==> src/rtl/kf_pkg.sv <==
// -----------------------------------------------------------------------------
// kf_pkg
// Shared types, defaults and helpers for the measurement-conditioning stage
// that sits in front of kalman_filter.
//
// Contents:
//   KF_SAMPLE_W, KF_Z_W, KF_LOG2_N, KF_OVF_CNT_W, KF_TIMEOUT_CYC
//                     default parameter values for the conditioner
//   kf_cond_state_t   issue FSM state (IDLE, WAIT)
//   sat_signed()      clamp a signed value into a 'width'-bit signed range
// -----------------------------------------------------------------------------
package kf_pkg;

  localparam int KF_SAMPLE_W    = 16;
  localparam int KF_Z_W         = 16;
  localparam int KF_LOG2_N      = 2;
  localparam int KF_OVF_CNT_W   = 8;
  localparam int KF_TIMEOUT_CYC = 64;

  // IDLE: free to issue the pending average.
  // WAIT: a measurement is outstanding in the filter.
  typedef enum logic {
    IDLE,
    WAIT
  } kf_cond_state_t;

  // Clamp 'value' to [-(2^(width-1)), 2^(width-1)-1]. The caller narrows the
  // 64-bit result back to 'width' bits, which is lossless after the clamp.
  function automatic logic signed [63:0] sat_signed(
    input logic signed [63:0] value,
    input int unsigned        width
  );
    logic signed [63:0] max_v;
    logic signed [63:0] min_v;
    max_v = (64'sd1 <<< (width - 1)) - 64'sd1;
    min_v = -(64'sd1 <<< (width - 1));
    if (value > max_v) begin
      return max_v;
    end else if (value < min_v) begin
      return min_v;
    end else begin
      return value;
    end
  endfunction

endpackage : kf_pkg

==> src/rtl/kf_boxcar_avg.sv <==
// -----------------------------------------------------------------------------
// kf_boxcar_avg
// Boxcar averager: sums 2^LOG2_N consecutive valid samples and produces their
// floor-mean, saturated to Z_W bits.
//
// The average is presented combinationally in the same cycle as the Nth
// sample, so the parent can capture it at that edge. This keeps the path
// "Nth sample in cycle t -> pending register at t+1" to a single register.
//
// Ports:
//   clk          in   system clock, rising edge
//   reset        in   synchronous, active-high reset (drops any partial sum)
//   i_s_data     in   raw signed sample
//   i_s_valid    in   i_s_data valid this cycle (always accepted)
//   o_avg_data   out  saturated floor-mean of the window (valid with strobe)
//   o_avg_valid  out  one-cycle strobe, high in the cycle of the Nth sample
// -----------------------------------------------------------------------------
module kf_boxcar_avg
  import kf_pkg::*;
#(
  parameter int SAMPLE_W = KF_SAMPLE_W,
  parameter int Z_W      = KF_Z_W,
  parameter int LOG2_N   = KF_LOG2_N
) (
  input  logic                       clk,
  input  logic                       reset,
  input  logic signed [SAMPLE_W-1:0] i_s_data,
  input  logic                       i_s_valid,
  output logic signed [Z_W-1:0]      o_avg_data,
  output logic                       o_avg_valid
);

  // LOG2_N guard bits make the N-sample sum overflow-free.
  localparam int ACC_W = SAMPLE_W + LOG2_N;

  logic signed [ACC_W-1:0]  r_acc;
  logic        [LOG2_N-1:0] r_cnt;

  logic signed [ACC_W-1:0]  w_sample_ext;
  logic signed [ACC_W-1:0]  w_sum;
  logic signed [ACC_W-1:0]  w_mean;
  logic                     w_last;

  // NOTE: every signal written in always_comb gets a value on every path
  // (here simply assigned unconditionally); a missing default infers a latch.
  always_comb begin
    w_sample_ext = $signed({{LOG2_N{i_s_data[SAMPLE_W-1]}}, i_s_data});
    w_sum        = r_acc + w_sample_ext;
    // Arithmetic shift of a signed value rounds toward -infinity.
    w_mean       = w_sum >>> LOG2_N;
    // r_cnt saturated at all-ones means this is sample N-1 of the window.
    w_last       = i_s_valid && (&r_cnt);
  end

  assign o_avg_data  = Z_W'(sat_signed(longint'(w_mean), Z_W));
  assign o_avg_valid = w_last;

  // NOTE: sequential state is updated with non-blocking assignments so every
  // flop samples pre-edge values, independent of statement order.
  always_ff @(posedge clk) begin
    if (reset) begin
      r_acc <= '0;
      r_cnt <= '0;
    end else if (i_s_valid) begin
      if (w_last) begin
        // Window complete: start the next one from zero.
        r_acc <= '0;
        r_cnt <= '0;
      end else begin
        r_acc <= w_sum;
        r_cnt <= r_cnt + LOG2_N'(1);
      end
    end
  end

endmodule : kf_boxcar_avg

==> src/rtl/kf_meas_conditioner.sv <==
// -----------------------------------------------------------------------------
// kf_meas_conditioner
// Upstream stage for kalman_filter. Boxcar-averages the raw sample stream,
// holds at most one pending average, and issues it to the filter as z with a
// one-cycle z_valid strobe whenever the filter is idle. The filter's x_valid
// rising edge marks completion; a filter that never answers is abandoned
// after TIMEOUT_CYC cycles and flagged with a sticky timeout_err.
//
// Ports:
//   clk          in   system clock, rising edge
//   reset        in   synchronous, active-high reset; clears all state
//   s_data       in   raw signed sample (SAMPLE_W)
//   s_valid      in   s_data valid; always accepted, no backpressure
//   kf_x_valid   in   filter output-valid; its rising edge means "done"
//   z            out  measurement to the filter (Z_W), held until next issue
//   z_valid      out  one-cycle strobe per issued measurement
//   busy         out  high while a measurement is outstanding (FSM in WAIT)
//   overrun_cnt  out  saturating count of overwritten pending averages
//   timeout_err  out  sticky; set when a filter wait times out
// -----------------------------------------------------------------------------
module kf_meas_conditioner
  import kf_pkg::*;
#(
  parameter int SAMPLE_W    = KF_SAMPLE_W,
  parameter int Z_W         = KF_Z_W,
  parameter int LOG2_N      = KF_LOG2_N,
  parameter int OVF_CNT_W   = KF_OVF_CNT_W,
  parameter int TIMEOUT_CYC = KF_TIMEOUT_CYC
) (
  input  logic                        clk,
  input  logic                        reset,
  input  logic signed [SAMPLE_W-1:0]  s_data,
  input  logic                        s_valid,
  input  logic                        kf_x_valid,
  output logic signed [Z_W-1:0]       z,
  output logic                        z_valid,
  output logic                        busy,
  output logic        [OVF_CNT_W-1:0] overrun_cnt,
  output logic                        timeout_err
);

  // Timer only has to reach TIMEOUT_CYC-1 before the FSM leaves WAIT.
  localparam int TMR_W = (TIMEOUT_CYC > 1) ? $clog2(TIMEOUT_CYC) : 1;

  // ---------------------------------------------------------------------------
  // Averager
  // ---------------------------------------------------------------------------
  logic signed [Z_W-1:0] w_avg_data;
  logic                  w_avg_valid;

  kf_boxcar_avg #(
    .SAMPLE_W (SAMPLE_W),
    .Z_W      (Z_W),
    .LOG2_N   (LOG2_N)
  ) u_boxcar (
    .clk         (clk),
    .reset       (reset),
    .i_s_data    (s_data),
    .i_s_valid   (s_valid),
    .o_avg_data  (w_avg_data),
    .o_avg_valid (w_avg_valid)
  );

  // ---------------------------------------------------------------------------
  // State
  // ---------------------------------------------------------------------------
  kf_cond_state_t         r_state;
  logic [TMR_W-1:0]       r_timer;
  logic                   r_kf_x_valid_q;

  logic signed [Z_W-1:0]  r_pend_data;
  logic                   r_pend_valid;
  logic [OVF_CNT_W-1:0]   r_overrun_cnt;

  logic signed [Z_W-1:0]  r_z;
  logic                   r_z_valid;
  logic                   r_timeout_err;

  logic                   w_done;
  logic                   w_consume;
  logic                   w_timer_expired;

  // Completion is the rising edge of the filter's output-valid, so a level
  // held high from a previous result never counts as a second done.
  assign w_done          = kf_x_valid & ~r_kf_x_valid_q;

  // The FSM takes the pending entry this cycle; a simultaneous new average
  // refills the slot without counting as an overrun.
  assign w_consume       = (r_state == IDLE) && r_pend_valid;

  assign w_timer_expired = (r_timer == TMR_W'(TIMEOUT_CYC - 1));

  always_ff @(posedge clk) begin
    if (reset) begin
      r_kf_x_valid_q <= 1'b0;
    end else begin
      r_kf_x_valid_q <= kf_x_valid;
    end
  end

  // ---------------------------------------------------------------------------
  // Pending register and overrun counter
  // ---------------------------------------------------------------------------
  // NOTE: r_pend_data is a plain register, not a memory, so it is reset along
  // with its valid bit; a stale value can never leak into z after reset.
  always_ff @(posedge clk) begin
    if (reset) begin
      r_pend_data   <= '0;
      r_pend_valid  <= 1'b0;
      r_overrun_cnt <= '0;
    end else begin
      if (w_avg_valid) begin
        // Newest average always wins the slot.
        r_pend_data  <= w_avg_data;
        r_pend_valid <= 1'b1;
        if (r_pend_valid && !w_consume && (r_overrun_cnt != '1)) begin
          r_overrun_cnt <= r_overrun_cnt + OVF_CNT_W'(1);
        end
      end else if (w_consume) begin
        r_pend_valid <= 1'b0;
      end
    end
  end

  // ---------------------------------------------------------------------------
  // Issue FSM, wait timer and registered outputs
  // ---------------------------------------------------------------------------
  always_ff @(posedge clk) begin
    if (reset) begin
      r_state       <= IDLE;
      r_timer       <= '0;
      r_z           <= '0;
      r_z_valid     <= 1'b0;
      r_timeout_err <= 1'b0;
    end else begin
      r_z_valid <= 1'b0;
      unique case (r_state)
        IDLE: begin
          if (r_pend_valid) begin
            r_z       <= r_pend_data;
            r_z_valid <= 1'b1;
            r_timer   <= '0;
            r_state   <= WAIT;
          end
        end
        WAIT: begin
          r_timer <= r_timer + TMR_W'(1);
          // A done in the same cycle as expiry takes precedence, so a filter
          // answering on its last allowed cycle is not flagged.
          if (w_done) begin
            r_state <= IDLE;
          end else if (w_timer_expired) begin
            r_timeout_err <= 1'b1;
            r_state       <= IDLE;
          end
        end
        default: begin
          r_state <= IDLE;
        end
      endcase
    end
  end

  assign z           = r_z;
  assign z_valid     = r_z_valid;
  assign busy        = (r_state == WAIT);
  assign overrun_cnt = r_overrun_cnt;
  assign timeout_err = r_timeout_err;

endmodule : kf_meas_conditioner

==> config.mk <==
export PLATFORM = ihp-sg13g2
export DESIGN_NAME = kf_meas_conditioner
export DESIGN_NICKNAME = d
export VERILOG_FILES = /design/src/rtl/kf_pkg.sv /design/src/rtl/kf_boxcar_avg.sv /design/src/rtl/kf_meas_conditioner.sv
export SDC_FILE = /design/constraint.sdc
export NUM_CORES = 1
export LEC_CHECK = 0
export ABC_AREA = 1
export CORE_ASPECT_RATIO = 0.8
export CORE_MARGIN = 20
export CORE_UTILIZATION = 60
export DETAILED_ROUTE_END_ITERATION = 16
export DONT_BUFFER_PORTS = 1
export PLACE_DENSITY = 0.77
export SLEW_MARGIN = 10
export SYNTH_ARGS = -nofsm -noshare
export SYNTH_HDL_FRONTEND = slang
export SYNTH_HIERARCHICAL = 1
export SYNTH_SLANG_ARGS = --single-unit
==> constraint.sdc <==
create_clock -name clk -period 2.3 [get_ports clk]
set_input_delay 0.46 -clock clk [delete_from_list [all_inputs] [get_ports clk]]
set_output_delay 0.46 -clock clk [all_outputs]
set_load 0.02 [all_outputs]
==> results_dict.tcl, run 1 <==
set metrics [dict create \
    antenna_cells 0 \
    slew-limit-headroom_pct 83.86 \
    postSynthAreaPerCell_um2 14.95 \
    vias 2862 \
    area_growth_pct 13.76 \
    synth-seq-cells 71 \
    fin_ws_ns 0.3338 \
    fmax_mhz 508.6 \
    tightest_slew_ns 0.4047 \
    chipHeight_um 134.3 \
    postCtsSetupBuffers 0 \
    via_per_inst 5.271 \
    pwr-share-seq_pct 61.4 \
    leakage_nw 223.0 \
    final_core_util_pct 71.12 \
    synth_compound_area_share_pct 13.14 \
    tritoncts "built" \
    swShare_pct 17.55 \
    yosys.area_share.simple_pct 22.88 \
    htreeDepth 4 \
    cts_buffer_depth 2 \
    num_tap_cells 0 \
    clk_pin_slew_ns 0.03 \
    fin_nets 556 \
    fin_crit_ns 1.966 \
    wl_per_cell_um 19.89 \
    path_delay_family "simple AND/OR/NAND/NOR gates" \
    finalMaxSlewViolations 0 \
    ant_nets 0 \
    port_buffers 0 \
    share_comb_of_total_power_pct 7.6 \
    synthXorXnorAreaFrac_pct 5.223 \
    crit_path_max_incr_delay_ns 0.20 \
    finalSetupViolCount 0 \
    drive_gt1_share_pct 6.262 \
    cell_internal_pwr_mw 2.338 \
    grt_pass1_vias 3056 \
    critPathRequiredTime_ns 2.51 \
    nFillCells 525 \
    min_period_over_period_pct 85.49 \
    start_util_pct 62.52 \
    yosysTopAreaCell "dfrbpq_1" \
    core_um2 10670 \
    synth_area_leaders "dfrbpq_1 52%, nand2_1 12%, a21oi_1 6.1%, o21ai_1 5.6%, inv_1 4.1%" \
    cts_sinks 71 \
    synth_comb_area_leader "simple AND/OR/NAND/NOR gates" \
    drc 0 \
    hold_slack_ns 0.1832 \
    place.gp.congestion 0.4925 \
    synth-main-ff-cell "dfrbpq_1" \
    track_usage_pct 7.323 \
    cts_resized 0 \
    hold_viol_final 0 \
    clock_latency_ns 0.33 \
    hold_buffers 0 \
    critPathCaptureType "flip-flop" \
    row_count 24 \
    ys_seq_area_share_pct 52.15 \
    worstPathArrival_ns 2.17 \
    worstHoldPathType "in2reg" \
    post-place-ws_ns 0.1143 \
    first_iter_violations 100 \
    wl_metal3_um 5386 \
    cp_common_cell "nand2_2" \
    wl_metal4_um 187 \
    p_sw_mw 0.4978 \
    wirelength_um 10800 \
    syn_area_um2 6670 \
    clockPowerShare_pct 31.0 \
    root_buffer "buf_4" \
    finalPower_mw 2.836 \
    grt_pass1_wl_um 17620 \
    cts_made_buffers 17 \
    wl_metal2_um 5190 \
    yosysTopAreaCellShare_pct 52.15 \
    crit_buf_inv 0 \
    violations "max-fanout violations" \
    rsz0062_at_grt "false" \
    skew_ns 0.004815 \
    synth-warning-count 4 \
    grt-ovfl-total 0 \
    path_class "reg2reg" \
    die_w_um 157.9 \
    p_per_area_nw_per_um2 373.7 \
    synth_cell_type_count 28 \
    grt_max_degree 35 \
    cp_slowest_cell "dfrbpq_1" \
    hpwl_um 8346 \
    design.die.area_um2 21200 \
    vdd_drop_max_mv 8.431 \
    path_max_fanout 3 \
    postSynthCellCount 446 \
    synthMuxAreaShare_pct 0 \
    ios 47 \
    antenna_found_initial 0 \
    drv_cap 0 \
    outcome "finished with violations" \
    drv_fanout 1 \
    setup-tns-final_ns 0 \
    worstSetupStartpointType "flip-flop" \
    firstDrtPassIters 4 \
    crit_chain "xor2_1 > nand2_2 > nand2_2 > nand3_1 > nand2_1 > nand3_1 > nand2_1 > nand3_1 > nand2_2 > nand2_2 > nand2_2 > nand2_2 > nand3_1 > nand3_1 > nand2_1 > nand4_1 > nand2_1 > nand2_1 > and2_1 > o21ai_1 > a21oi_1" \
]
[area by class of cell]
type	count	area, um^2	area share (%)
clock inverters	9	48.99	0.6456
repair buffers	16	116.1	1.530
multi-input cells	307	2751	36.25
flip-flops and latches	71	3478	45.84
tie cells	71	515.3	6.791
clock buffers	17	391.9	5.165
inverters	52	286.7	3.778
[cells in the mapped netlist, types with 5 or more instances]
master    instances
or2_1             8
nand3_1          21
nor2b_1           5
nand2_1         108
xor2_1           12
dfrbpq_1         71
buf_1            10
nand2_2           7
a21oi_1          45
inv_1            50
nor3_1            6
o21ai_1          41
nor2_1           20
and2_1            5
xnor2_1          12
[per-stage QoR]
stage | std cells | area, um^2
6_report | 543 | 7588
5_1_grt | 543 | 7588
4_1_cts | 543 | 7588
3_5_place_dp | 517 | 7147
3_3_place_gp | 517 | 7147
2_1_floorplan | 515 | 7171
[metal layers]
metal	global-route usage, %	part of all wire (%)
Metal4	0	1.7
Metal5	0	0.35
Metal3	13.20	50
Metal2	16.38	48
[layout by cell type (no fill, tap or decap)]
cell type,n
xor2_1,12
nand2b_1,3
a22oi_1,1
a21oi_2,3
nor3_1,6
buf_8,16
dfrbpq_1,71
inv_1,59
a221oi_1,2
nor2b_1,5
nand2b_2,1
buf_1,16
nor2_2,3
o21ai_1,41
nand2_1,108
nand3_1,21
nor2_1,20
tiehi,71
inv_2,2
buf_4,1
or2_1,8
nand2_2,7
a21o_1,1
xnor2_1,12
a21oi_1,45
nand4_1,2
nor3_2,1
and2_1,5
[state kept, by name (all words and copies together) (netlist names)]
| signal | count |
|---|---|
| busy | 1 |
| overrun_cnt | 8 |
| r_kf_x_valid_q | 1 |
| r_pend_data | 16 |
| r_pend_valid | 1 |
| r_timer | 6 |
| timeout_err | 1 |
| u_boxcar/r_acc | 18 |
| u_boxcar/r_cnt | 2 |
| z | 16 |
| z_valid | 1 |
[kinds of logic after synthesis]
group                  Yosys count
AO/OA/AOI/OAI                   93
XOR/XNOR                        24
buffers and inverters           66
flip-flops                      71
other                            2
AND/OR/NAND/NOR                190
[power groups by stage]
stage          Clock [mW]  Combinational (mW)  Sequential [mW]
2_1_floorplan           0               0.176             1.75
3_3_place_gp            0               0.204             1.76
3_5_place_dp            0               0.210             1.76
4_1_cts             0.903               0.212             1.74
5_1_grt             0.946               0.245             1.74
6_report            0.880               0.214             1.74
[final timing paths]
path / end / cells after the start / start / slack, ns
max: r_pend_data[15] / 21 / u_boxcar/r_acc[1] / 0.33
min: busy / 1 / reset / 0.18
max reg2reg: r_pend_data[15] / 21 / u_boxcar/r_acc[1] / 0.33
min reg2reg: r_pend_data[7] / 2 / r_pend_data[7] / 0.29
(Power assumes the default switching activity.)
==> run 2: changes to the inputs <==
Settings changed: CELL_PAD_IN_SITES_DETAIL_PLACEMENT from default to 2, CELL_PAD_IN_SITES_GLOBAL_PLACEMENT from default to 2, CORE_UTILIZATION 60 to 40, PLACE_DENSITY 0.77 to 0.79.
==> run 2 against run 1 <==
  * The flow finishes with violations (max-fanout violations, negative setup slack)
  * Clock power grew 70%
  * Core utilization shrank 19 points
  * First-iteration DRC count grew 4.0%
  * Sequential share of layout area shrank 3.2 points
  * Sequential power is essentially flat
  * Flip-flop and latch count is the same
  * Critical path type unchanged
  * Largest cell class unchanged
  * Largest power group unchanged
==> results_dict.tcl, run 2 (same netlist as run 1, synthesis figures left out) <==
set metrics [dict create \
    outcome "finished with violations" \
    violations "max-fanout violations, negative setup slack" \
    ios 47 \
    fin_crit_ns 2.410 \
    port_buffers 0 \
    track_usage_pct 6.860 \
    area_growth_pct 22.47 \
    grt-ovfl-total 0 \
    tightest_slew_ns 0.4400 \
    htreeDepth 4 \
    grt_pass1_vias 3317 \
    wl_metal4_um 229 \
    worstHoldStart "reset" \
    rsz0062_at_grt "true" \
    tritoncts "built" \
    fin_nets 585 \
    cts_sinks 71 \
    slew-limit-headroom_pct 82.45 \
    grt_max_degree 35 \
    worstPathArrival_ns 2.57 \
    fin_ws_ns -0.1103 \
    final_core_util_pct 51.75 \
    path_class "reg2reg" \
    critPathCaptureType "flip-flop" \
    path_max_fanout 3 \
    top_register "u_boxcar/r_acc" \
    nFillCells 1022 \
    core_um2 15790 \
    grt_pass1_wl_um 22100 \
    wl_metal2_um 8660 \
    vdd_drop_max_mv 12.12 \
    leakage_nw 503.9 \
    firstDrtPassIters 4 \
    crit_start "u_boxcar/r_acc[1]" \
    drive_gt1_share_pct 6.643 \
    min_period_over_period_pct 104.8 \
    drv_fanout 1 \
    vias 3152 \
    finalMaxSlewViolations 0 \
    skew_ns 0.007998 \
    design.die.area_um2 28670 \
    root_buffer "buf_8" \
    worstHoldPathType "in2reg" \
    hold_viol_final 0 \
    finalSetupViolCount 1 \
    cts_made_buffers 17 \
    mostFrequentLayoutCells "105 x nand2_1, 71 x tiehi, 70 x dfrbpq_1, 59 x inv_1" \
    critPathRequiredTime_ns 2.46 \
    antenna_cells 0 \
    wl_metal3_um 6478 \
    hpwl_um 10360 \
    drc 0 \
    clock_latency_ns 0.30 \
    die_w_um 184.4 \
    fmax_mhz 414.9 \
    first_iter_violations 104 \
    final_common_cell "nand2_1" \
    wirelength_um 15390 \
    worstSetupStartpointType "flip-flop" \
    antenna_found_initial 0 \
    cts_buffer_depth 2 \
    setup-tns-final_ns -0.1103 \
    num_tap_cells 0 \
    p_per_area_nw_per_um2 430.1 \
    hold_slack_ns 0.2195 \
    r2r-start "u_boxcar/r_acc[1]" \
    r2r_setup_slack_ns -0.11 \
    largest_register_ffs 18 \
    chipHeight_um 155.5 \
    start_util_pct 42.25 \
    row_count 29 \
    via_per_inst 5.510 \
    ant_nets 0 \
    clk_pin_slew_ns 0.03 \
    drv_cap 0 \
    place.gp.congestion 0.4851 \
    wl_per_cell_um 26.90 \
]
[run 2: layout make-up]
cell class	instances	area [um^2]	share of cell area (%)
tie cells	71	515.3	6.308
clock buffers	17	749.3	9.174
inverters	52	286.7	3.510
repair buffers	45	326.6	3.998
clock inverters	9	48.99	0.5997
flip-flops and latches	71	3480	42.60
multi-input cells	307	2762	33.81
[run 2: repair_timing]
item | 4_1_cts | 5_1_grt
endpoints found under the hold margin | 0 | 0
hold buffers | 0 | 0
setup buffers | 0 | 29
setup endpoints to repair | 0 | 5
resized for setup | 0 | 4
[run 2: per-layer routing]
metal | GRT usage [%] | up-vias | part of all wire (%)
Metal5 | 0 | - | 0.13
Metal1 | - | 1661 | -
Metal4 | 0 | 2 | 1.5
Metal2 | 17.01 | 1451 | 56
Metal3 | 11.12 | 38 | 42
[run 2: through the flow]
step	instances	power (mW)	instance area (um^2)	setup WS, ns
after floorplan	515	1.930	7171	0.3356
after global placement	518	1.969	7154	0.1688
after detailed placement	518	1.983	7154	-0.03780
after CTS	544	3.498	7953	0.09631
after global routing	572	3.620	8168	-0.3827
final	572	3.513	8168	-0.1103
[run 2: report_power, final]
group          switching [mW]  total [mW]  internal (mW)
sequential             0.0204        1.75           1.73
combinational           0.170       0.268         0.0977
clock                   0.447        1.50           1.05
total                   0.638        3.51           2.87
[run 2: worst max-delay path: stages, from the launching register on]
cell	delay, ns
dfrbpq_2	0.20
xor2_1	0.15
buf_1	0.10
buf_1	0.07
buf_1	0.08
buf_1	0.08
buf_1	0.07
buf_1	0.07
buf_1	0.06
buf_1	0.07
buf_1	0.08
buf_1	0.07
buf_1	0.06
buf_1	0.07
buf_1	0.08
buf_1	0.08
buf_1	0.07
buf_1	0.07
buf_1	0.07
buf_1	0.06
buf_1	0.07
buf_1	0.07
buf_1	0.07
buf_1	0.07
buf_1	0.06
nand2b_1	0.06
nand3_1	0.09
a21oi_1	0.12
[run 2: worst paths after layout]
kind                            end  cells past startpoint
setup / recovery  u_boxcar/r_acc[1]                     27
hold / removal                 busy                      1
setup reg to reg  u_boxcar/r_acc[1]                     27
hold reg to reg      r_pend_data[8]                      2
==> run 3: changes to the inputs <==
Settings changed: ABC_AREA 1 to default, CORE_MARGIN 20 to 25, CORE_UTILIZATION 40 to 41.
==> run 3 against run 2 <==
  * The run ends with max-fanout violations unresolved
  * Register-to-register slack improved by 0.36 ns
  * Non-clock buffer count down 23
  * Setup slack gained 0.36 ns
  * Combinational power up 4%
  * Final area is 4.1% higher
  * Synthesized area is 8.0% higher
  * Clock skew fell by 0.0017 ns
  * Sequential share of layout area is 1.7 points lower
  * Highest routed layer is now Metal4
==> results_dict.tcl, run 3 <==
set metrics [dict create \
    outcome "finished with violations" \
    violations "max-fanout violations" \
    wirelength_um 15590 \
    holdPathEnd "r_pend_data[3]" \
    route.top_layer_used "Metal4" \
    drv_cap 0 \
    row_count 30 \
    die_w_um 198.2 \
    path_max_fanout 6 \
    hold_slack_ns 0.2215 \
    yosys-top-cells-count "71 x dfrbpq_1, 66 x nand2_1, 57 x a21oi_1, 46 x nor2_1, 28 x xnor2_1" \
    fin_nets 575 \
    top_register "u_boxcar/r_acc" \
    syn_area_um2 7201 \
    slew-limit-headroom_pct 88.15 \
    first_iter_violations 146 \
    synth-seq-cells 71 \
    num_tap_cells 0 \
    nFillCells 1068 \
    hpwl_um 11590 \
    antenna_found_initial 0 \
    worstHoldStart "reset" \
    vias 3331 \
    hold_buffers 0 \
    path_delay_family "compound AO/OA/AOI/OAI gates" \
    cp_common_cell "a221oi_1" \
    grt_pass1_vias 3699 \
    cts_made_buffers 17 \
    p_per_area_nw_per_um2 416.5 \
    port_buffers 0 \
    yosysTopAreaCellShare_pct 48.30 \
    ys_seq_area_share_pct 48.30 \
    r2r.worst_path.cells 11 \
    drc 0 \
    hold_viol_final 0 \
    final_core_util_pct 50.88 \
    wl_per_cell_um 27.75 \
    cts_buffer_depth 2 \
    finalNonFillerCells 562 \
    wl_metal3_um 6590 \
    grt-ovfl-total 0 \
    core_um2 16710 \
    synth-warning-count 4 \
    worstHoldPathType "in2reg" \
    postCtsSetupBuffers 0 \
    cts_resized 0 \
    wl_metal4_um 170 \
    worstPathArrival_ns 2.20 \
    via_per_inst 5.927 \
    crit_chain "xnor2_1 > a21oi_1 > a21oi_2 > or3_2 > a221oi_1 > nor4_1 > a221oi_1 > buf_1 > nand4_1 > a21o_1 > a221oi_1" \
    synth-main-ff-cell "dfrbpq_1" \
    antenna_cells 0 \
    worstSetupStartpointType "flip-flop" \
    skew_ns 0.006296 \
    firstDrtPassIters 4 \
    track_usage_pct 6.628 \
    finalMaxSlewViolations 0 \
    synth_cell_type_count 34 \
    start_util_pct 43.09 \
    vdd_drop_max_mv 5.207 \
    rr_endpoint "u_boxcar/r_acc[17]" \
    cp_slowest_cell "dfrbpq_1" \
    crit_path_max_incr_delay_ns 0.24 \
    postSynthAreaPerCell_um2 15.49 \
    drive_gt1_share_pct 5.516 \
    setup-tns-final_ns 0 \
    synth_most_common_cell "dfrbpq_1" \
    grt_pass1_wl_um 25210 \
    yosysTopAreaCell "dfrbpq_1" \
    htreeDepth 4 \
    tightest_slew_ns 0.2972 \
    min_period_over_period_pct 89.00 \
    root_buffer "buf_8" \
    clock_latency_ns 0.30 \
    place.gp.congestion 0.4987 \
    chipHeight_um 168.5 \
    hold_depth 1 \
    area_growth_pct 18.07 \
    mostFrequentLayoutCells "71 x dfrbpq_1, 71 x tiehi, 66 x nand2_1, 56 x a21oi_1, 46 x nor2_1" \
    path_class "reg2reg" \
    critPathCaptureType "flip-flop" \
    drv_fanout 1 \
    r2r_setup_slack_ns 0.25 \
    crit_buf_inv 1 \
    finalSetupViolCount 0 \
    fmax_mhz 488.5 \
    ios 47 \
    dp_cells 536 \
    r2r-start "u_boxcar/r_acc[3]" \
    design.die.area_um2 33400 \
    wl_metal2_um 8833 \
    synth_area_leaders "dfrbpq_1 48%, a21oi_1 7.2%, nand2_1 6.7%, xnor2_1 5.6%, nor2_1 4.6%" \
    cts_sinks 71 \
    clk_pin_slew_ns 0.03 \
    postSynthCellCount 465 \
    tritoncts "built" \
    critPathRequiredTime_ns 2.46 \
    leakage_nw 540.0 \
    rsz0062_at_grt "false" \
    grt_max_degree 73 \
    largest_register_ffs 18 \
    fin_crit_ns 2.047 \
    ant_nets 0 \
]
-- run 3: changes by cell type in the layout (fill, tap and decap cells not counted), sizes merged, moves of 6 or more --
| cell | change |
|---|---|
| nand3 | -9 |
| o21ai | -21 |
| nor2 | +25 |
| nand2 | -49 |
| nand2b | +17 |
| a22oi | +19 |
| a21o | +6 |
| nor3 | +12 |
| a21oi | +9 |
| inv | -36 |
| buf | -23 |
| xnor2 | +16 |
-- run 3: cell families (layout without fill, tap and decap cells) --
family | count (synthesis) | in the layout | synth area share, %
other | 2 | 71 | 0.2016
buffers and inverters | 36 | 64 | 3.578
multiplexers | 3 | 3 | 0.7811
flip-flops | 71 | 71 | 48.30
AND/OR/NAND/NOR | 206 | 206 | 24.52
AO/OA/AOI/OAI | 111 | 111 | 15.36
XOR/XNOR | 36 | 36 | 7.257
-- run 3: metrics by stage --
step	power (mW)	area [um^2]	setup slack, ns
global placement	2.035	7691	0.08115
floorplan	1.988	7702	0.1733
finish	3.542	8502	0.2531
CTS	3.563	8490	0.2098
global route	3.668	8502	0.0007394
detailed placement	2.048	7691	0.006733
-- run 3: worst max-delay path by stage --
| stage | from | slack, ns | cells past startpoint | end |
|---|---|---|---|---|
| finish | u_boxcar/r_acc[3] | 0.25 | 11 | u_boxcar/r_acc[17] |
| global route | u_boxcar/r_acc[3] | 0.0007 | 11 | u_boxcar/r_acc[17] |
| CTS | u_boxcar/r_acc[6] | 0.21 | 13 | r_pend_data[13] |
| detailed placement | s_data[3] | 0.007 | 11 | u_boxcar/r_acc[17] |
| global placement | s_data[1] | 0.08 | 11 | u_boxcar/r_acc[17] |
| floorplan | s_data[6] | 0.17 | 12 | r_pend_data[14] |
-- run 3: worst reg2reg max path, stage by stage (launching register included) --
cell and delay [ns]:
dfrbpq_1 0.24, xnor2_1 0.16, a21oi_1 0.15, a21oi_2 0.12, or3_2 0.20, a221oi_1 0.21
nor4_1 0.10, a221oi_1 0.15, buf_1 0.15, nand4_1 0.16, a21o_1 0.14, a221oi_1 0.13
-- run 3: final cells by class --
type                    count  area (um^2)  share of cell area [%]
flip-flops and latches     71         3478                   40.91
multi-input cells         356         3464                   40.74
tie cells                  71        515.3                   6.061
clock inverters             9        48.99                  0.5762
inverters                  16        87.09                   1.024
repair buffers             22        159.7                   1.878
clock buffers              17        749.3                   8.813
-- run 3: layer usage --
| layer | track usage [%] | vias to the layer above |
|---|---|---|
| Metal4 | 0 | 0 |
| Metal5 | 0 | - |
| Metal3 | 9.733 | 22 |
| Metal2 | 17.66 | 1534 |
| Metal1 | - | 1775 |
-- run 3: report_power, final --
| group | internal [mW] | total [mW] | switching [mW] |
|---|---|---|---|
| clock network | 1.05 | 1.50 | 0.447 |
| logic | 0.112 | 0.279 | 0.167 |
| registers | 1.73 | 1.76 | 0.0342 |
| total | 2.89 | 3.54 | 0.648 |
